**src/rtl/io_uart.sv**
```systemverilog
// io_uart: memory-mapped UART with a transmit FIFO, a single-byte receive buffer
// and a programmable baud divisor, on a 4-byte bus window.
module io_uart #(
  parameter logic [15:0] BASE_ADDR   = 16'h1000,
  parameter logic [15:0] DEFAULT_DIV = 16'd103,
  parameter int          TX_DEPTH    = 4
) (
  input  logic        clk,
  input  logic        rst_n,
  input  logic [15:0] dMemIOAddress,
  input  logic [7:0]  dMemIOIn,
  input  logic        dMemIOWriteEn,
  input  logic        dMemIOReadEn,
  output logic [7:0]  dataOut,
  output logic        tx,
  input  logic        rx,
  output logic        irq
);
  localparam int AW = $clog2(TX_DEPTH);
  localparam logic [AW:0] PTR_ONE = 1;
  typedef enum logic [1:0] {IDLE, START, DATA, STOP} state_t;
  state_t tx_state, tx_next, rx_state, rx_next;
  logic [15:0] div, tx_cnt, tx_per, rx_cnt;
  logic [AW:0] wr_ptr, rd_ptr;
  logic [7:0] mem [TX_DEPTH];
  logic [7:0] tx_sh, rx_sh, rx_buf, rd_mux;
  logic [2:0] tx_bit, rx_bit;
  logic rx_s1, rx_s2, rx_d, rx_valid, rx_overrun;
  logic sel, empty, full, push, pop, tx_tick, rx_tick, rx_half, rx_done, rd_data, rd_stat;
  assign sel     = dMemIOAddress[15:2] == BASE_ADDR[15:2];
  assign empty   = wr_ptr == rd_ptr;
  assign full    = (wr_ptr[AW] != rd_ptr[AW]) && (wr_ptr[AW-1:0] == rd_ptr[AW-1:0]);
  // a pop in the same cycle frees a slot, so a write to a full FIFO still lands
  assign push    = sel && dMemIOWriteEn && dMemIOAddress[1:0] == 2'd0 && (!full || pop);
  assign rd_data = sel && dMemIOReadEn && dMemIOAddress[1:0] == 2'd0;
  assign rd_stat = sel && dMemIOReadEn && dMemIOAddress[1:0] == 2'd1;
  assign tx_tick = tx_cnt == tx_per;
  assign rx_tick = rx_cnt == div;
  assign rx_half = rx_cnt == {1'b0, div[15:1]};
  assign tx      = tx_state == START ? 1'b0 : tx_state == DATA ? tx_sh[0] : 1'b1;
  assign irq     = rx_valid;
  assign rd_mux  = dMemIOAddress[1:0] == 2'd0 ? rx_buf :
                   dMemIOAddress[1:0] == 2'd1 ? {4'b0, rx_overrun, rx_valid, tx_state == IDLE && empty, full} :
                   dMemIOAddress[1:0] == 2'd2 ? div[7:0] : div[15:8];
  always_comb begin
    tx_next = tx_state;
    pop = 1'b0;
    case (tx_state)
      IDLE:  if (!empty) begin tx_next = START; pop = 1'b1; end
      START: if (tx_tick) tx_next = DATA;
      DATA:  if (tx_tick && tx_bit == 3'd7) tx_next = STOP;
      STOP:  if (tx_tick) begin tx_next = empty ? IDLE : START; pop = !empty; end
      default: tx_next = IDLE;
    endcase
  end
  always_comb begin
    rx_next = rx_state;
    rx_done = 1'b0;
    case (rx_state)
      IDLE:  if (rx_d && !rx_s2) rx_next = START;
      START: if (rx_half) rx_next = rx_s2 ? IDLE : DATA;
      DATA:  if (rx_tick && rx_bit == 3'd7) rx_next = STOP;
      STOP:  if (rx_tick) begin rx_next = IDLE; rx_done = rx_s2; end
      default: rx_next = IDLE;
    endcase
  end
  always_ff @(posedge clk or negedge rst_n) begin
    if (!rst_n) begin
      tx_state <= IDLE;
      rx_state <= IDLE;
    end else begin
      tx_state <= tx_next;
      rx_state <= rx_next;
    end
  end
  always_ff @(posedge clk)
    if (push) mem[wr_ptr[AW-1:0]] <= dMemIOIn;
  always_ff @(posedge clk or negedge rst_n) begin
    if (!rst_n) begin
      wr_ptr <= '0;
      rd_ptr <= '0;
      tx_sh <= 8'h00;
      tx_cnt <= 16'd0;
      tx_per <= DEFAULT_DIV;
      tx_bit <= 3'd0;
      rx_s1 <= 1'b1;
      rx_s2 <= 1'b1;
      rx_d <= 1'b1;
      rx_cnt <= 16'd0;
      rx_bit <= 3'd0;
      rx_sh <= 8'h00;
      rx_buf <= 8'h00;
      rx_valid <= 1'b0;
      rx_overrun <= 1'b0;
      div <= DEFAULT_DIV;
      dataOut <= 8'h00;
    end else begin
      rx_s1 <= rx;
      rx_s2 <= rx_s1;
      rx_d <= rx_s2;
      if (push) wr_ptr <= wr_ptr + PTR_ONE;
      if (pop) begin
        rd_ptr <= rd_ptr + PTR_ONE;
        tx_sh <= mem[rd_ptr[AW-1:0]];
      end else if (tx_state == DATA && tx_tick) tx_sh <= {1'b0, tx_sh[7:1]};
      // the bit period is sampled at each bit boundary so divisor writes never split a bit
      tx_cnt <= (tx_state == IDLE || tx_tick) ? 16'd0 : tx_cnt + 16'd1;
      if (tx_state == IDLE || tx_tick) tx_per <= div;
      tx_bit <= tx_state != DATA ? 3'd0 : tx_tick ? tx_bit + 3'd1 : tx_bit;
      rx_cnt <= (rx_state == IDLE || (rx_state == START && rx_half) || rx_tick) ? 16'd0 : rx_cnt + 16'd1;
      rx_bit <= rx_state != DATA ? 3'd0 : rx_tick ? rx_bit + 3'd1 : rx_bit;
      if (rx_state == DATA && rx_tick) rx_sh <= {rx_s2, rx_sh[7:1]};
      if (rx_done) rx_buf <= rx_sh;
      rx_valid <= rx_done || (rx_valid && !rd_data);
      rx_overrun <= (rx_done && rx_valid && !rd_data) || (rx_overrun && !rd_stat);
      if (sel && dMemIOWriteEn && dMemIOAddress[1:0] == 2'd2) div[7:0] <= dMemIOIn;
      if (sel && dMemIOWriteEn && dMemIOAddress[1:0] == 2'd3) div[15:8] <= dMemIOIn;
      if (dMemIOReadEn) dataOut <= sel ? rd_mux : 8'h00;
    end
  end
endmodule

```
**config.mk**
```make
export PLATFORM = ihp-sg13g2
export DESIGN_NAME = io_uart
export DESIGN_NICKNAME = d
export VERILOG_FILES = /design/src/rtl/io_uart.sv
export SDC_FILE = /design/constraint.sdc
export NUM_CORES = 1
export LEC_CHECK = 0
export BUFFER_PORTS_ARGS = -buffer_cell sg13g2_buf_2
export CORE_ASPECT_RATIO = 0.8
export CORE_MARGIN = 17
export CORE_UTILIZATION = 38
export CTS_CLUSTER_SIZE = 7
export DETAILED_ROUTE_END_ITERATION = 8
export SLEW_MARGIN = 25
export SYNTH_ARGS = -nofsm -noshare
export SYNTH_HDL_FRONTEND = slang
export SYNTH_SLANG_ARGS = --single-unit
```
**constraint.sdc**
```tcl
create_clock -name clk -period 1.5 [get_ports clk]
set_input_delay 0.3 -clock clk [delete_from_list [all_inputs] [get_ports clk]]
set_output_delay 0.3 -clock clk [all_outputs]
set_load 0.005 [all_outputs]
```
## Word-level counts from Yosys, hierarchy flattened

Memories as Yosys holds them, arrays and structs flattened.
Index checks and enable logic that the tools add are counted.

| storage, ports and cells | value |
|---|---|
| flip-flop bits (word level) | 117 |
| bits in writable memories | 32 |
| input port bits | 29 |
| output and inout bits | 10 |
| memories kept | 1 |

| cells by class | value |
|---|---|
| add/subtract/negate cells | 6 |
| equality and inequality tests | 28 |
| mux-type cells | 33 |
| reductions and logical operators | 39 |

Memory list:

| memory | words | bits a word | rd ports | clocked after memory_dff | wr ports | line | RTL |
|---|---|---|---|---|---|---|---|
| mem | 4 | 8 | 1 | 0 | 1 | 25 | `logic [7:0] mem [TX_DEPTH];` |

Operators by type and width:

| cell | count |
|---|---|
| 8-bit 2-to-1 mux | 6 |
| 16-bit by 1-bit adder with 16-bit output, second input constant | 2 |
| 16-bit == test | 2 |
| 16-bit 2-to-1 mux | 2 |
| 1-bit logical AND | 20 |
| 2-bit 2-to-1 mux | 9 |
| 2-bit != test, second input constant | 9 |
| 16-bit by 15-bit == test with 1-bit output | 1 |
| 2-bit one-hot mux with 4 select lines | 2 |
| 14-bit by 11-bit == test with 1-bit output, second input constant | 1 |
| 3-bit by 1-bit adder with 3-bit output, second input constant | 4 |
| 2-bit == test, second input constant | 6 |
| 3-bit 2-to-1 mux | 4 |
| 1-bit 2-to-1 mux | 9 |
| 4-bit AND reduction | 2 |
| 2-bit by 1-bit == test with 1-bit output, second input constant | 3 |
| 3-bit == test, second input constant | 2 |
| 2-bit logical NOT | 3 |
| 1-bit logical OR | 6 |
| 2-bit nonzero test | 3 |
| 1-bit logical NOT | 5 |
| 3-bit == test | 1 |
| 2-bit == test | 1 |
| 2-bit by 1-bit != test with 1-bit output, second input constant | 1 |
| other kinds (2) | 2 |

## Longest topological paths before layout

Gate-level depths: netlist of run 1.

| depth | value |
|---|---|
| depth in word-level cells | 8 |
| mapped depth | 9 |
| mapped depth without buffers | 6 |

## Worst setup path after synthesis of run 1

Ideal clock, no wire load.

| path | value |
|---|---|
| path kind | input-to-reg |
| start | input dMemIOAddress[3] |
| end | memory mem[3][0] |
| data arrival time | 1.384 ns |
| data required time | 1.378 ns |
| setup slack | -0.005 ns |
| stages | 7 |
| cells stage by stage | nor4_1 nand4_1 nor2_2 and3_1 and4_1 buf_2 mux2_1 |

| on the way | value |
|---|---|
| word-level cells in the longest chain between the ends | 6 |

Ends and longest elaborated chain:

| what | line | RTL |
|---|---|---|
| from (decl) | 10 | `input logic [15:0] dMemIOAddress,` |
| 14-bit by 11-bit == test with 1-bit output | 30 | `assign sel = dMemIOAddress[15:2] == BASE_ADDR[15:2];` |
| 1-bit logical AND (3 in series) | 34 | `assign push = sel && dMemIOWriteEn && dMemIOAddress[1:0] == 2'd0 && (!full \|\| pop);` |
| 1-bit 2-to-1 mux | 77 | `if (push) mem[wr_ptr[AW-1:0]] <= dMemIOIn;` |
| 1-bit 2-to-1 mux (implied by the code) | 77 |  |
| to (decl) | 25 |  |

Every way passes these cells.

## Worst setup path in the final report of run 1

| path | value |
|---|---|
| start | register tx_per[1] |
| end | memory mem[3][4] |

| on the way | value |
|---|---|
| word-level cells in the longest chain between the ends | 7 |

Ends and longest elaborated chain:

| what | line | RTL |
|---|---|---|
| from (decl) | 23 | `logic [15:0] div, tx_cnt, tx_per, rx_cnt;` |
| from (signal assigned) | 108 | `if (tx_state == IDLE \|\| tx_tick) tx_per <= div;` |
| 16-bit == test | 37 | `assign tx_tick = tx_cnt == tx_per;` |
| 1-bit 2-to-1 mux | 52 | `STOP: if (tx_tick) begin tx_next = empty ? IDLE : START; pop = !empty; end` |
| 1-bit one-hot mux with 2 select lines | 48 | `case (tx_state)` |
| 1-bit logical OR | 34 |  |
| 1-bit logical AND | 34 |  |
| 1-bit 2-to-1 mux | 77 |  |
| 1-bit 2-to-1 mux (implied by the code) | 77 |  |

Every way passes these cells.

==> results.rst, run 1 <==
.. list-table::
   :header-rows: 1

   * - Metric
     - Value
   * - Grt ovf
     - 0
   * - Vias in the first global route
     - between 5000 and 6000
   * - Final critical path time including I/O delays and setup
     - roughly 1.5 ns
   * - Area fraction of the dominant cell type after synthesis
     - a little under three fifths
   * - Routed vias/inst
     - 5.99
   * - Min-Delay Endpoint
     - rx_s1
   * - CTS sink count
     - 149
   * - Fillers
     - ~1800
   * - WHS Path Cells
     - 2
   * - Area of the mapped netlist
     - around 13000 sq um
   * - Crit Reg-Reg Startpoint
     - tx_per[1]
   * - Clock latency at the later pin of the worst-skew pair
     - 0.37 ns
   * - Wire length reported by the detailed router
     - around 25000 um
   * - Final worst-path cycle share
     - 102%
   * - Synth Instances
     - 619
   * - Number of I/O pins
     - 39
   * - Cell depth of the worst flop-to-flop path
     - 9
   * - Pin count of the biggest net entering global routing
     - 17
   * - Outcome
     - finished with violations
   * - Initial antenna violation count
     - 0
   * - Overall die height
     - between 200 and 250 um
   * - Clock buffers created by TritonCTS
     - 49
   * - Max Clk Rate
     - around 660 MHz
   * - Max-slew headroom
     - 89.9%
   * - Final std cells w/o fill
     - 860
   * - Routed length on Metal3
     - 10800 um
   * - Most instantiated library cell after synthesis
     - dfrbpq_1
   * - Violations in the final reports
     - fanout limit, setup timing
   * - Number of vias in the routed layout
     - ~5200
   * - Worst-case clock buffer depth
     - 3
   * - Die X
     - roughly 240 um
   * - Final net count
     - 880
   * - Final weighted congestion of routability-driven global placement
     - about 0.48
   * - Type of origin of the critical path
     - flip-flop
   * - Mean instance size in the synthesized netlist
     - 21.4 sq um
   * - Detailed-routing iteration count for the pre-antenna-repair pass
     - 4
   * - Maximum vdd drop
     - between 7 and 8 mV
   * - Area enclosed by the die boundary
     - 48700 sq um
   * - Hold-fix buffers at CTS
     - 0
   * - Routed length per placed instance
     - roughly 29 um
   * - Post-Place Cells
     - between 700 and 800
   * - R2r setup slk
     - -0.03 ns
   * - Metal4 wire length
     - ~640 um
   * - Initial cell density of the core
     - 39.1%
   * - Total of flip-flops plus latches after synthesis
     - 149
   * - Cell types with the highest counts after synthesis
     - 149 x dfrbpq_1, 92 x mux2_1, 62 x nor2_1, 49 x xnor2_1, 45 x xor2_1
   * - Number of tap cells added at floorplan
     - 0
   * - Clock slew at the register clock pins of the worst setup and hold paths
     - about 0.030 ns
   * - Kind of path behind the tightest hold check
     - in2reg
   * - Final Slew Violations
     - 0
   * - Biggest area consumer among synthesized cells
     - dfrbpq_1
   * - Number of warnings printed during yosys synthesis
     - 1
   * - Max Cap Violations
     - 0
   * - Kind of end point of the critical path
     - flip-flop
   * - Worst hold margin
     - between 0.04 and 0.05 ns
   * - Static leakage
     - approximately 1200 nW
   * - Global-route wire length before repair
     - 38700 um
   * - Highest net fanout along the worst path
     - 7
   * - Cell types occupying the most area after synthesis
     - dfrbpq_1 55%, mux2_1 13%, xnor2_1 5.4%, xor2_1 4.9%, mux4_1 3.5%
   * - Total count of hold-check failures in the final report
     - 0
   * - CTS H-Tree Depth
     - 5
   * - Pwr per Cell Area
     - 679 nW/um^2
   * - Pins over their fanout limit
     - 1
   * - Standard-cell row count
     - between 40 and 50
   * - Metal2 WL
     - roughly 13000 um
   * - Share of layout cells above drive strength 1
     - roughly 17%
   * - Worst endpoint data arrival time
     - approximately 1.8 ns
   * - Primary FF master, synth
     - dfrbpq_1
   * - DRT antenna net count
     - 0
   * - RSZ-0062 raised after global routing
     - true
   * - Total core area
     - between 30000 and 40000 sq um
   * - Setup slack after layout
     - -0.0261 ns
   * - Number of unique standard cell types used by synthesis
     - 33
   * - Area growth syn-to-layout
     - 24.2%
   * - Number of I/O port buffers
     - 38
   * - Critical path class
     - reg2reg
   * - Overall track demand over capacity in global routing
     - between 6 and 7%
   * - N_diodes
     - 0
   * - DRC viols
     - 0
   * - Final number of setup-violating endpoints
     - 10
   * - HPWL after detailed placement
     - between 15000 and 20000 um
   * - Final Util
     - 48.6%
   * - Transition at the pin with the smallest max-transition slack
     - 0.253 ns
   * - Root buffer cell
     - buf_8
   * - Worst path required time
     - 1.74 ns
   * - Number of design-rule violations left by the first detailed-router iteration
     - 250
   * - HP Start
     - rx
   * - Reg2reg end
     - mem[3][4]
   * - Final worst clock skew
     - approximately 0.0097 ns
   * - Post-Place Setup Slack
     - -0.101 ns
   * - Portion of the post-synthesis area used by sequential elements
     - between 50% and 60%
   * - TritonCTS clock tree
     - built
[flip-flops by register name, summed over array words and instances (netlist names), 8 cells and up]
register,flops
dataOut,8
div,16
mem,32
rx_buf,8
rx_cnt,16
rx_sh,8
tx_cnt,16
tx_per,16
tx_sh,8
[placed cells by master, fill, tap and decap left out, drive strengths merged, types with 6 or more instances in the layout]
cell type,netlist,final
mux2,92,92
nor4,12,12
mux4,12,12
xnor2,49,49
nand2,21,21
nand2b,6,6
nor2,63,63
xor2,45,45
a21oi,12,12
tiehi,1,32
inv,24,35
dfrbpq,149,149
buf,44,243
nand4,26,26
a22oi,6,6
nand3,22,22
nor3,6,6
o21ai,8,8
[repair_timing]
item	in CTS	in global routing
setup endpoints to repair	58	109
setup buffers	4	12
resized for setup	11	27
gates cloned	0	0
endpoints found under the hold margin	0	0
pin swaps	9	22
[metal layers]
layer | up-vias | part of all wire, % | track usage [%]
Metal4 | 2 | 2.6 | 0.337
Metal5 | - | 0 | 0
Metal3 | 79 | 44 | 11.1
Metal2 | 2366 | 54 | 16.9
Metal1 | 2706 | - | -
[where the power goes]
| part | internal, W | switching, W |
|---|---|---|
| sequential | 0.00563 | 0.000144 |
| combinational | 0.000383 | 0.000419 |
| clock | 0.00318 | 0.00140 |
| total | 0.00919 | 0.00196 |
[cell type report]
cell class / instances / area [sq um] / share of cell area (%)
multi-input combinational: 401 / 5430 / 33.1
sequential: 149 / 7330 / 44.6
inverter: 24 / 131 / 0.796
clock buffer: 49 / 1500 / 9.16
clock inverter: 11 / 59.9 / 0.365
timing repair buffer: 194 / 1740 / 10.6
tie: 32 / 232 / 1.41
[cells by family after synthesis]
family / Yosys count / synth area share, %
compound gates: 28 / 2.07
simple gates: 175 / 11.9
mux: 104 / 16.1
other cells: 1 / 0.0549
buf+inv: 68 / 4.40
xor+xnor: 94 / 10.3
flops: 149 / 55.2
[worst max path at each step]
stage	depth (start not counted)	start	end
floorplan	7	dMemIOAddress[3]	mem[3][0]
global placement	8	dMemIOAddress[3]	mem[3][5]
detailed placement	7	div[11]	rx_sh[4]
CTS	7	tx_cnt[0]	tx_cnt[15]
global route	9	tx_per[1]	mem[3][7]
finish	9	tx_per[1]	mem[3][4]
[per-stage QoR]
stage	power [W]	area, sq um	setup TNS, ns
2_1_floorplan	0.00629	13400	0
3_3_place_gp	0.00651	14500	-1.74
3_5_place_dp	0.00656	14600	-3.11
4_1_cts	0.0112	16200	-0.0178
5_1_grt	0.0115	16400	-3.33
6_report	0.0111	16400	-0.148
[critical path, cell delays in order (launching register included)]
cell      delay (ns)
dfrbpq_2        0.20
xor2_1          0.11
nand4_1         0.13
buf_2           0.12
nor4_2          0.15
buf_2           0.12
a21o_1          0.13
and4_1          0.20
buf_8           0.10
mux2_1          0.15
Note: power is estimated with default switching activity, not from simulation.
==> run 2, diff against run 1 <==
--- a/config.mk
+++ b/config.mk
@@ -6,11 +6,15 @@
 export NUM_CORES = 1
 export LEC_CHECK = 0
 export BUFFER_PORTS_ARGS = -buffer_cell sg13g2_buf_2
+export CELL_PAD_IN_SITES_DETAIL_PLACEMENT = 1
+export CELL_PAD_IN_SITES_GLOBAL_PLACEMENT = 1
 export CORE_ASPECT_RATIO = 0.8
 export CORE_MARGIN = 17
 export CORE_UTILIZATION = 38
 export CTS_CLUSTER_SIZE = 7
 export DETAILED_ROUTE_END_ITERATION = 8
+export PLACE_DENSITY_LB_ADDON = 0.1
+export RECOVER_POWER = 50
 export SLEW_MARGIN = 25
 export SYNTH_ARGS = -nofsm -noshare
 export SYNTH_HDL_FRONTEND = slang
==> results.rst, run 2 (synthesis gave the netlist of run 1 again) <==
.. list-table::
   :header-rows: 1

   * - Metric
     - Value
   * - Outcome
     - finished with violations
   * - Overall die height
     - 201 um (unchanged)
   * - Number of I/O pins
     - 39 (unchanged)
   * - Die X
     - 243 um (unchanged)
   * - Kind of path behind the tightest hold check
     - in2reg
   * - Routed length per placed instance
     - 31.3 um (+9.5%)
   * - Worst-case clock buffer depth
     - 3 (unchanged)
   * - Number of vias in the routed layout
     - 5091 (-1.2%)
   * - Overall track demand over capacity in global routing
     - 7.43% (+0.51 points)
   * - Area growth syn-to-layout
     - 26.1%
   * - Transition at the pin with the smallest max-transition slack
     - 0.408 ns (+0.155 ns)
   * - Final worst clock skew
     - 0.00684 ns (-0.00281 ns)
   * - HP Start
     - dMemIOIn[2]
   * - Max Clk Rate
     - 627 MHz (-4.3%)
   * - CTS sink count
     - 149 (unchanged)
   * - Crit Reg-Reg Startpoint
     - tx_cnt[6]
   * - Global-route wire length before repair
     - 40500 um (+4.8%)
   * - Number of tap cells added at floorplan
     - 0 (unchanged)
   * - Pins over their fanout limit
     - 1 (unchanged)
   * - Commonest non-fill, non-tap cell in the layout
     - buf_1
   * - Storage cell area
     - 7350 sq um (+0.35%)
   * - Area enclosed by the die boundary
     - 48700 sq um (unchanged)
   * - Worst hold margin
     - 0.149 ns (+0.106 ns)
   * - Standard-cell row count
     - 43 (unchanged)
   * - Pin count of the biggest net entering global routing
     - 17 (unchanged)
   * - Initial cell density of the core
     - 39.1% (unchanged)
   * - Final Util
     - 49.3% (+0.75 points)
   * - Final number of setup-violating endpoints
     - 49 (+39)
   * - Share of layout cells above drive strength 1
     - 19.9% (+2.8 points)
   * - Launch point of the worst path
     - tx_cnt[6]
   * - Final worst-path cycle share
     - 106% (+4.5 points)
   * - Max Cap Violations
     - 0 (unchanged)
   * - Initial antenna violation count
     - 0 (unchanged)
   * - Number of design-rule violations left by the first detailed-router iteration
     - 177 (-29%)
   * - Kind of end point of the critical path
     - flip-flop
   * - Number of I/O port buffers
     - 38 (unchanged)
   * - Root buffer cell
     - buf_8
   * - Commonest cells after routing, fill and taps aside
     - 132 x buf_1, 120 x dfrbpq_1, 92 x mux2_1, 52 x buf_8, 50 x nor2_1
   * - Metal2 track demand over resource in global routing
     - 16.5% (-0.44 points)
   * - Grt ovf
     - 0 (unchanged)
   * - Clock slew at the register clock pins of the worst setup and hold paths
     - 0.03 ns (about the same)
   * - RSZ-0062 raised after global routing
     - true
   * - N_diodes
     - 0 (unchanged)
   * - Maximum vdd drop
     - 7.61 mV (+7.2%)
   * - DRC viols
     - 0 (unchanged)
   * - Final critical path time including I/O delays and setup
     - 1.59 ns (+0.0682 ns)
   * - Final Slew Violations
     - 0 (unchanged)
   * - TritonCTS clock tree
     - built
   * - Worst path required time
     - 1.75 ns (about the same)
   * - Highest net fanout along the worst path
     - 8 (+1)
   * - Metal3 layer usage reported by global route
     - 13.5% (+2.4 points)
   * - Total area of multi-input combinational cells
     - 5460 sq um (+0.57%)
   * - Static leakage
     - 1110 nW (-7.4%)
   * - Metal4 track demand over resource
     - 0% (-0.34 points)
   * - Total count of hold-check failures in the final report
     - 0 (unchanged)
   * - Wire length reported by the detailed router
     - 27200 um (+10%)
   * - Fillers
     - 2125 (+15%)
   * - Max-slew headroom
     - 83.7% (-6.2 points)
   * - Worst endpoint data arrival time
     - 1.85 ns (+0.08 ns)
   * - Pwr per Cell Area
     - 674 nW/um^2 (-0.80%)
   * - Clock latency at the later pin of the worst-skew pair
     - 0.37 ns (about the same)
   * - DRT antenna net count
     - 0 (unchanged)
   * - Routing layer with the top usage in global route
     - Metal2
   * - Final weighted congestion of routability-driven global placement
     - 0.501 (+4.5%)
   * - Detailed-routing iteration count for the pre-antenna-repair pass
     - 4 (unchanged)
   * - Vias in the first global route
     - 5764 (+4.2%)
   * - Violations in the final reports
     - fanout limit, setup timing
   * - Final net count
     - 888 (+0.91%)
   * - HPWL after detailed placement
     - 20100 um (+7.5%)
   * - Total core area
     - 33800 sq um (unchanged)
   * - Fin area
     - 16700 sq um (+1.5%)
   * - Setup slack after layout
     - -0.0943 ns (-0.0682 ns)
   * - Largest register FFs
     - 32 (unchanged)
   * - Clock buffers created by TritonCTS
     - 49 (unchanged)
   * - Routed vias/inst
     - 5.87 (-2.1%)
   * - Total placed instance area
     - 14500 sq um (-0.47%)
   * - Critical path class
     - reg2reg
   * - CTS H-Tree Depth
     - 5 (unchanged)
   * - Type of origin of the critical path
     - flip-flop
## run 2: cell types whose count changed in the layout (fill, tap and decap cells not counted), moves of 2 or more
| cell | change |
|---|---|
| dfrbpq_1 | -14 |
| dfrbpq_2 | +14 |
| nor2_1 | -12 |
| nor2_2 | +12 |
| buf_8 | +7 |
| buf_1 | +6 |
| buf_2 | -5 |
| buf_4 | -2 |
## run 2: final timing paths
kind / end / slack (ns) / cells after the start
setup / recovery: mem[2][1] / -0.09 / 9
max in group asynchronous: tx_cnt[6] / 0.65 / 3
min in group asynchronous: rx_sh[3] / 0.46 / 2
hold reg to reg: rx_s2 / 0.19 / 0
hold / removal: div[2] / 0.15 / 2
setup reg to reg: mem[2][1] / -0.09 / 9
## run 2: final cells by class
type	count	area share, %
sequential	149	44.1
multi-input combinational	401	32.7
timing repair buffer	202	11.6
clock buffer	49	9.02
tie	32	1.39
inverter	24	0.784
clock inverter	11	0.359
## run 2: what timing repair did
action / 4_1_cts / 5_1_grt
endpoints found under the setup margin: 51 / 91
hold endpoints to repair: 0 / 1
pin swaps: 13 / 43
setup buffers: 7 / 33
hold buffers: 0 / 1
gates resized for setup: 17 / 64
## run 2: power breakdown
group	total (W)	internal, W	switching [W]
clock network	0.00459	0.00318	0.00140
registers	0.00577	0.00563	0.000139
logic	0.000873	0.000426	0.000447
## run 2: metal layers
metal / vias to the layer above / wire [um]
Metal5: - / 0
Metal4: 0 / 51
Metal3: 15 / 13300
Metal2: 2345 / 13800
Metal1: 2731 / -
## run 2: worst max-delay path: stages (launching register included)
cell and delay, ns:
dfrbpq_2 0.19, xor2_1 0.15, nand4_1 0.16, nor4_2 0.23
buf_2 0.14, a21o_1 0.11, buf_2 0.08, nand4_1 0.11
buf_4 0.15, mux2_1 0.15
## run 2: through the flow
stage | setup slack [ns] | power (W) | setup TNS [ns] | cells
after floorplan | 0.0140 | 0.00629 | 0 | 650
final | -0.0943 | 0.0112 | -1.79 | 868
after global placement | -0.273 | 0.00651 | -7.82 | 775
after detailed placement | -0.312 | 0.00656 | -9.58 | 775
after CTS | -0.119 | 0.0112 | -2.83 | 841
after global routing | -0.227 | 0.0116 | -10.32 | 868
==> run 3, diff against run 2 <==
--- a/config.mk
+++ b/config.mk
@@ -7,10 +7,10 @@
 export LEC_CHECK = 0
 export BUFFER_PORTS_ARGS = -buffer_cell sg13g2_buf_2
 export CELL_PAD_IN_SITES_DETAIL_PLACEMENT = 1
-export CELL_PAD_IN_SITES_GLOBAL_PLACEMENT = 1
+export CELL_PAD_IN_SITES_GLOBAL_PLACEMENT = 2
 export CORE_ASPECT_RATIO = 0.8
-export CORE_MARGIN = 17
 export CORE_UTILIZATION = 38
+export CTS_BUF_LIST = sg13g2_buf_16
 export CTS_CLUSTER_SIZE = 7
 export DETAILED_ROUTE_END_ITERATION = 8
 export PLACE_DENSITY_LB_ADDON = 0.1
==> results.rst, run 3 (synthesis gave the netlist of run 1 again) <==
.. list-table::
   :header-rows: 1

   * - Metric
     - Value
   * - Worst hold margin
     - 0.115 ns (-0.0338 ns)
   * - Pin count of the biggest net entering global routing
     - 17 (unchanged)
   * - Number of I/O pins
     - 39 (unchanged)
   * - Worst-case clock buffer depth
     - 3 (unchanged)
   * - TritonCTS clock tree
     - built
   * - Kind of path behind the tightest hold check
     - in2reg
   * - Final weighted congestion of routability-driven global placement
     - 0.545 (+8.9%)
   * - Violations in the final reports
     - fanout limit, setup timing
   * - Area growth syn-to-layout
     - 28.9%
   * - Clock latency at the later pin of the worst-skew pair
     - 0.29 ns (-0.08 ns)
   * - N_diodes
     - 0 (unchanged)
   * - Maximum vdd drop
     - 9.82 mV (+29%)
   * - Critical path class
     - reg2reg
   * - Share of total power in combinational logic
     - 5.9% (-1.9 points)
   * - Setup slack after layout
     - -0.0679 ns (+0.0265 ns)
   * - Detailed-routing iteration count for the pre-antenna-repair pass
     - 4 (unchanged)
   * - Commonest cells after routing, fill and taps aside
     - 117 x dfrbpq_1, 117 x buf_1, 92 x mux2_1, 61 x nor2_1
   * - Root buffer cell
     - buf_16
   * - Max-slew headroom
     - 83.8% (+0.12 points)
   * - Total core area
     - 33800 sq um (unchanged)
   * - Power Internal
     - 0.0108 W (+17%)
   * - Number of I/O port buffers
     - 38 (unchanged)
   * - Final worst clock skew
     - 0.0153 ns (+0.00847 ns)
   * - Number of vias in the routed layout
     - 4968 (-2.4%)
   * - Crit Reg-Reg Startpoint
     - tx_cnt[11]
   * - Static leakage
     - 1110 nW (-0.43%)
   * - Clock buffers created by TritonCTS
     - 49 (unchanged)
   * - Highest net fanout along the worst path
     - 5 (-3)
   * - CTS H-Tree Depth
     - 5 (unchanged)
   * - Initial cell density of the core
     - 39.1% (unchanged)
   * - Initial antenna violation count
     - 0 (unchanged)
   * - Proportion of total power due to net switching
     - 17.3% (-0.44 points)
   * - Cell depth of the worst flop-to-flop path
     - 8 (-1)
   * - Area enclosed by the die boundary
     - 49200 sq um (+0.91%)
   * - Kind of end point of the critical path
     - flip-flop
   * - Worst path required time
     - 1.66 ns (-0.09 ns)
   * - Max Clk Rate
     - 638 MHz (+1.7%)
   * - Pins over their fanout limit
     - 1 (unchanged)
   * - DRT antenna net count
     - 0 (unchanged)
   * - Final worst-path cycle share
     - 105% (-1.8 points)
   * - Final Slew Violations
     - 0 (unchanged)
   * - Final critical path time including I/O delays and setup
     - 1.57 ns (-0.0265 ns)
   * - Total count of hold-check failures in the final report
     - 0 (unchanged)
   * - Fillers
     - 2070 (-2.6%)
   * - Delay of the slowest cell on the worst path
     - 0.23 ns (about the same)
   * - Clock slew at the register clock pins of the worst setup and hold paths
     - 0.02 ns (about the same)
   * - Reg2reg end
     - mem[3][0]
   * - Overall track demand over capacity in global routing
     - 7.30% (-0.14 points)
   * - R2r setup slk
     - -0.07 ns (+0.03 ns)
   * - Worst endpoint data arrival time
     - 1.73 ns (-0.12 ns)
   * - Routed length per placed instance
     - 30.8 um (-1.5%)
   * - CTS sink count
     - 149 (unchanged)
   * - Share of layout cells above drive strength 1
     - 19.1% (-0.85 points)
   * - Vias in the first global route
     - 5744 (-0.35%)
   * - Critical-path cell with the highest stage delay
     - and4_2
   * - Type of origin of the critical path
     - flip-flop
   * - Final number of setup-violating endpoints
     - 33 (-33%)
   * - Outcome
     - finished with violations
   * - HP Start
     - rx
   * - Overall die height
     - 202 um (+0.50%)
   * - Transition at the pin with the smallest max-transition slack
     - 0.405 ns (-0.00304 ns)
   * - Standard-cell row count
     - 43 (unchanged)
   * - Number of design-rule violations left by the first detailed-router iteration
     - 184 (+4.0%)
   * - Min-Delay Endpoint
     - rx_s1
   * - RSZ-0062 raised after global routing
     - true
   * - DRC viols
     - 0 (unchanged)
   * - Global-route wire length before repair
     - 41200 um (+1.6%)
   * - Routed vias/inst
     - 5.85 (-0.23%)
   * - Cells along the critical path
     - xnor2_1, nand4_1, nor4_2, buf_2, a21o_1, and4_2, buf_8, mux2_1
   * - Final net count
     - 869 (-2.1%)
   * - Post-route total power
     - 0.0130 W (+16%)
   * - Largest register FFs
     - 32 (unchanged)
   * - Max Cap Violations
     - 0 (unchanged)
   * - Wire length reported by the detailed router
     - 26200 um (-3.6%)
   * - Die X
     - 244 um (+0.41%)
   * - Final Util
     - 50.5% (+1.1 points)
   * - Proportion of power drawn by the clock network
     - 49.5% (+8.7 points)
   * - HPWL after detailed placement
     - 19700 um (-1.9%)
   * - P_sw
     - 0.00225 W (+13%)
   * - Number of tap cells added at floorplan
     - 0 (unchanged)
   * - Reg power frac
     - 44.5% (-6.9 points)
   * - WHS Path Cells
     - 2 (unchanged)
   * - Grt ovf
     - 0 (unchanged)
   * - Pwr per Cell Area
     - 763 nW/um^2 (+13%)
run 3: changes by cell type in the layout (fill, tap and decap cells not counted), sizes merged:
cell / before / now
buf: 250 / 232
dlygate4sd3: 1 / 0
run 3: critical path: cells and delay by family, from the launching register on:
kind	cells	cell delay, ns
simple gates	3	0.65
buf+inv	2	0.23
flops	1	0.19
mux	1	0.15
compound gates	1	0.13
xor+xnor	1	0.09
run 3: layer usage:
layer   wire length (um)  global-route usage [%]  part of all wire, %  vias up
Metal5                 0                       0                    0        -
Metal4                91                       0                 0.35        0
Metal3             12700                    13.0                   49       21
Metal2             13400                    16.4                   51     2268
Metal1                 -                       -                    -     2679
run 3: power by group through the flow:
stage	Sequential (W)	Combinational (W)	Clock [W]
floorplan	0.00572	0.000570	0
global placement	0.00580	0.000683	0
detailed placement	0.00581	0.000723	0
CTS	0.00578	0.000745	0.00649
global route	0.00582	0.000848	0.00669
finish	0.00580	0.000770	0.00645
run 3: final cells by class:
| cell class | instances | area, sq um | area share, % |
|---|---|---|---|
| clock buffer | 49 | 2220 | 13.0 |
| multi-input combinational | 401 | 5410 | 31.7 |
| inverter | 24 | 131 | 0.766 |
| clock inverter | 11 | 59.9 | 0.351 |
| tie | 32 | 232 | 1.36 |
| timing repair buffer | 183 | 1640 | 9.62 |
| sequential | 149 | 7360 | 43.2 |
run 3: stage by stage:
stage	instance area [sq um]	worst slack, ns	TNS (ns)	cells
2_1_floorplan	13400	0.0140	0	650
3_3_place_gp	14400	-0.228	-6.61	770
3_5_place_dp	14400	-0.250	-7.49	770
4_1_cts	16900	-0.0973	-2.46	837
5_1_grt	17000	-0.246	-8.04	849
6_report	17000	-0.0679	-1.38	849
run 3: worst max path at each step:
| stage | from | endpoint | slack [ns] | cells after the start |
|---|---|---|---|---|
| global placement | tx_cnt[8] | mem[0][4] | -0.23 | 8 |
| floorplan | dMemIOAddress[3] | mem[3][0] | 0.01 | 7 |
| finish | tx_cnt[11] | mem[3][0] | -0.07 | 8 |
| detailed placement | tx_cnt[8] | mem[0][7] | -0.25 | 8 |
| global route | tx_per[14] | mem[3][5] | -0.25 | 8 |
| CTS | tx_per[12] | mem[3][5] | -0.1 | 8 |
run 3: timing repair:
action / 4_1_cts / 5_1_grt
setup endpoints to repair: 39 / 85
setup buffers: 7 / 17
gates cloned: 0 / 0
hold buffers: 0 / 0
pin swaps: 8 / 26
resized for setup: 16 / 39
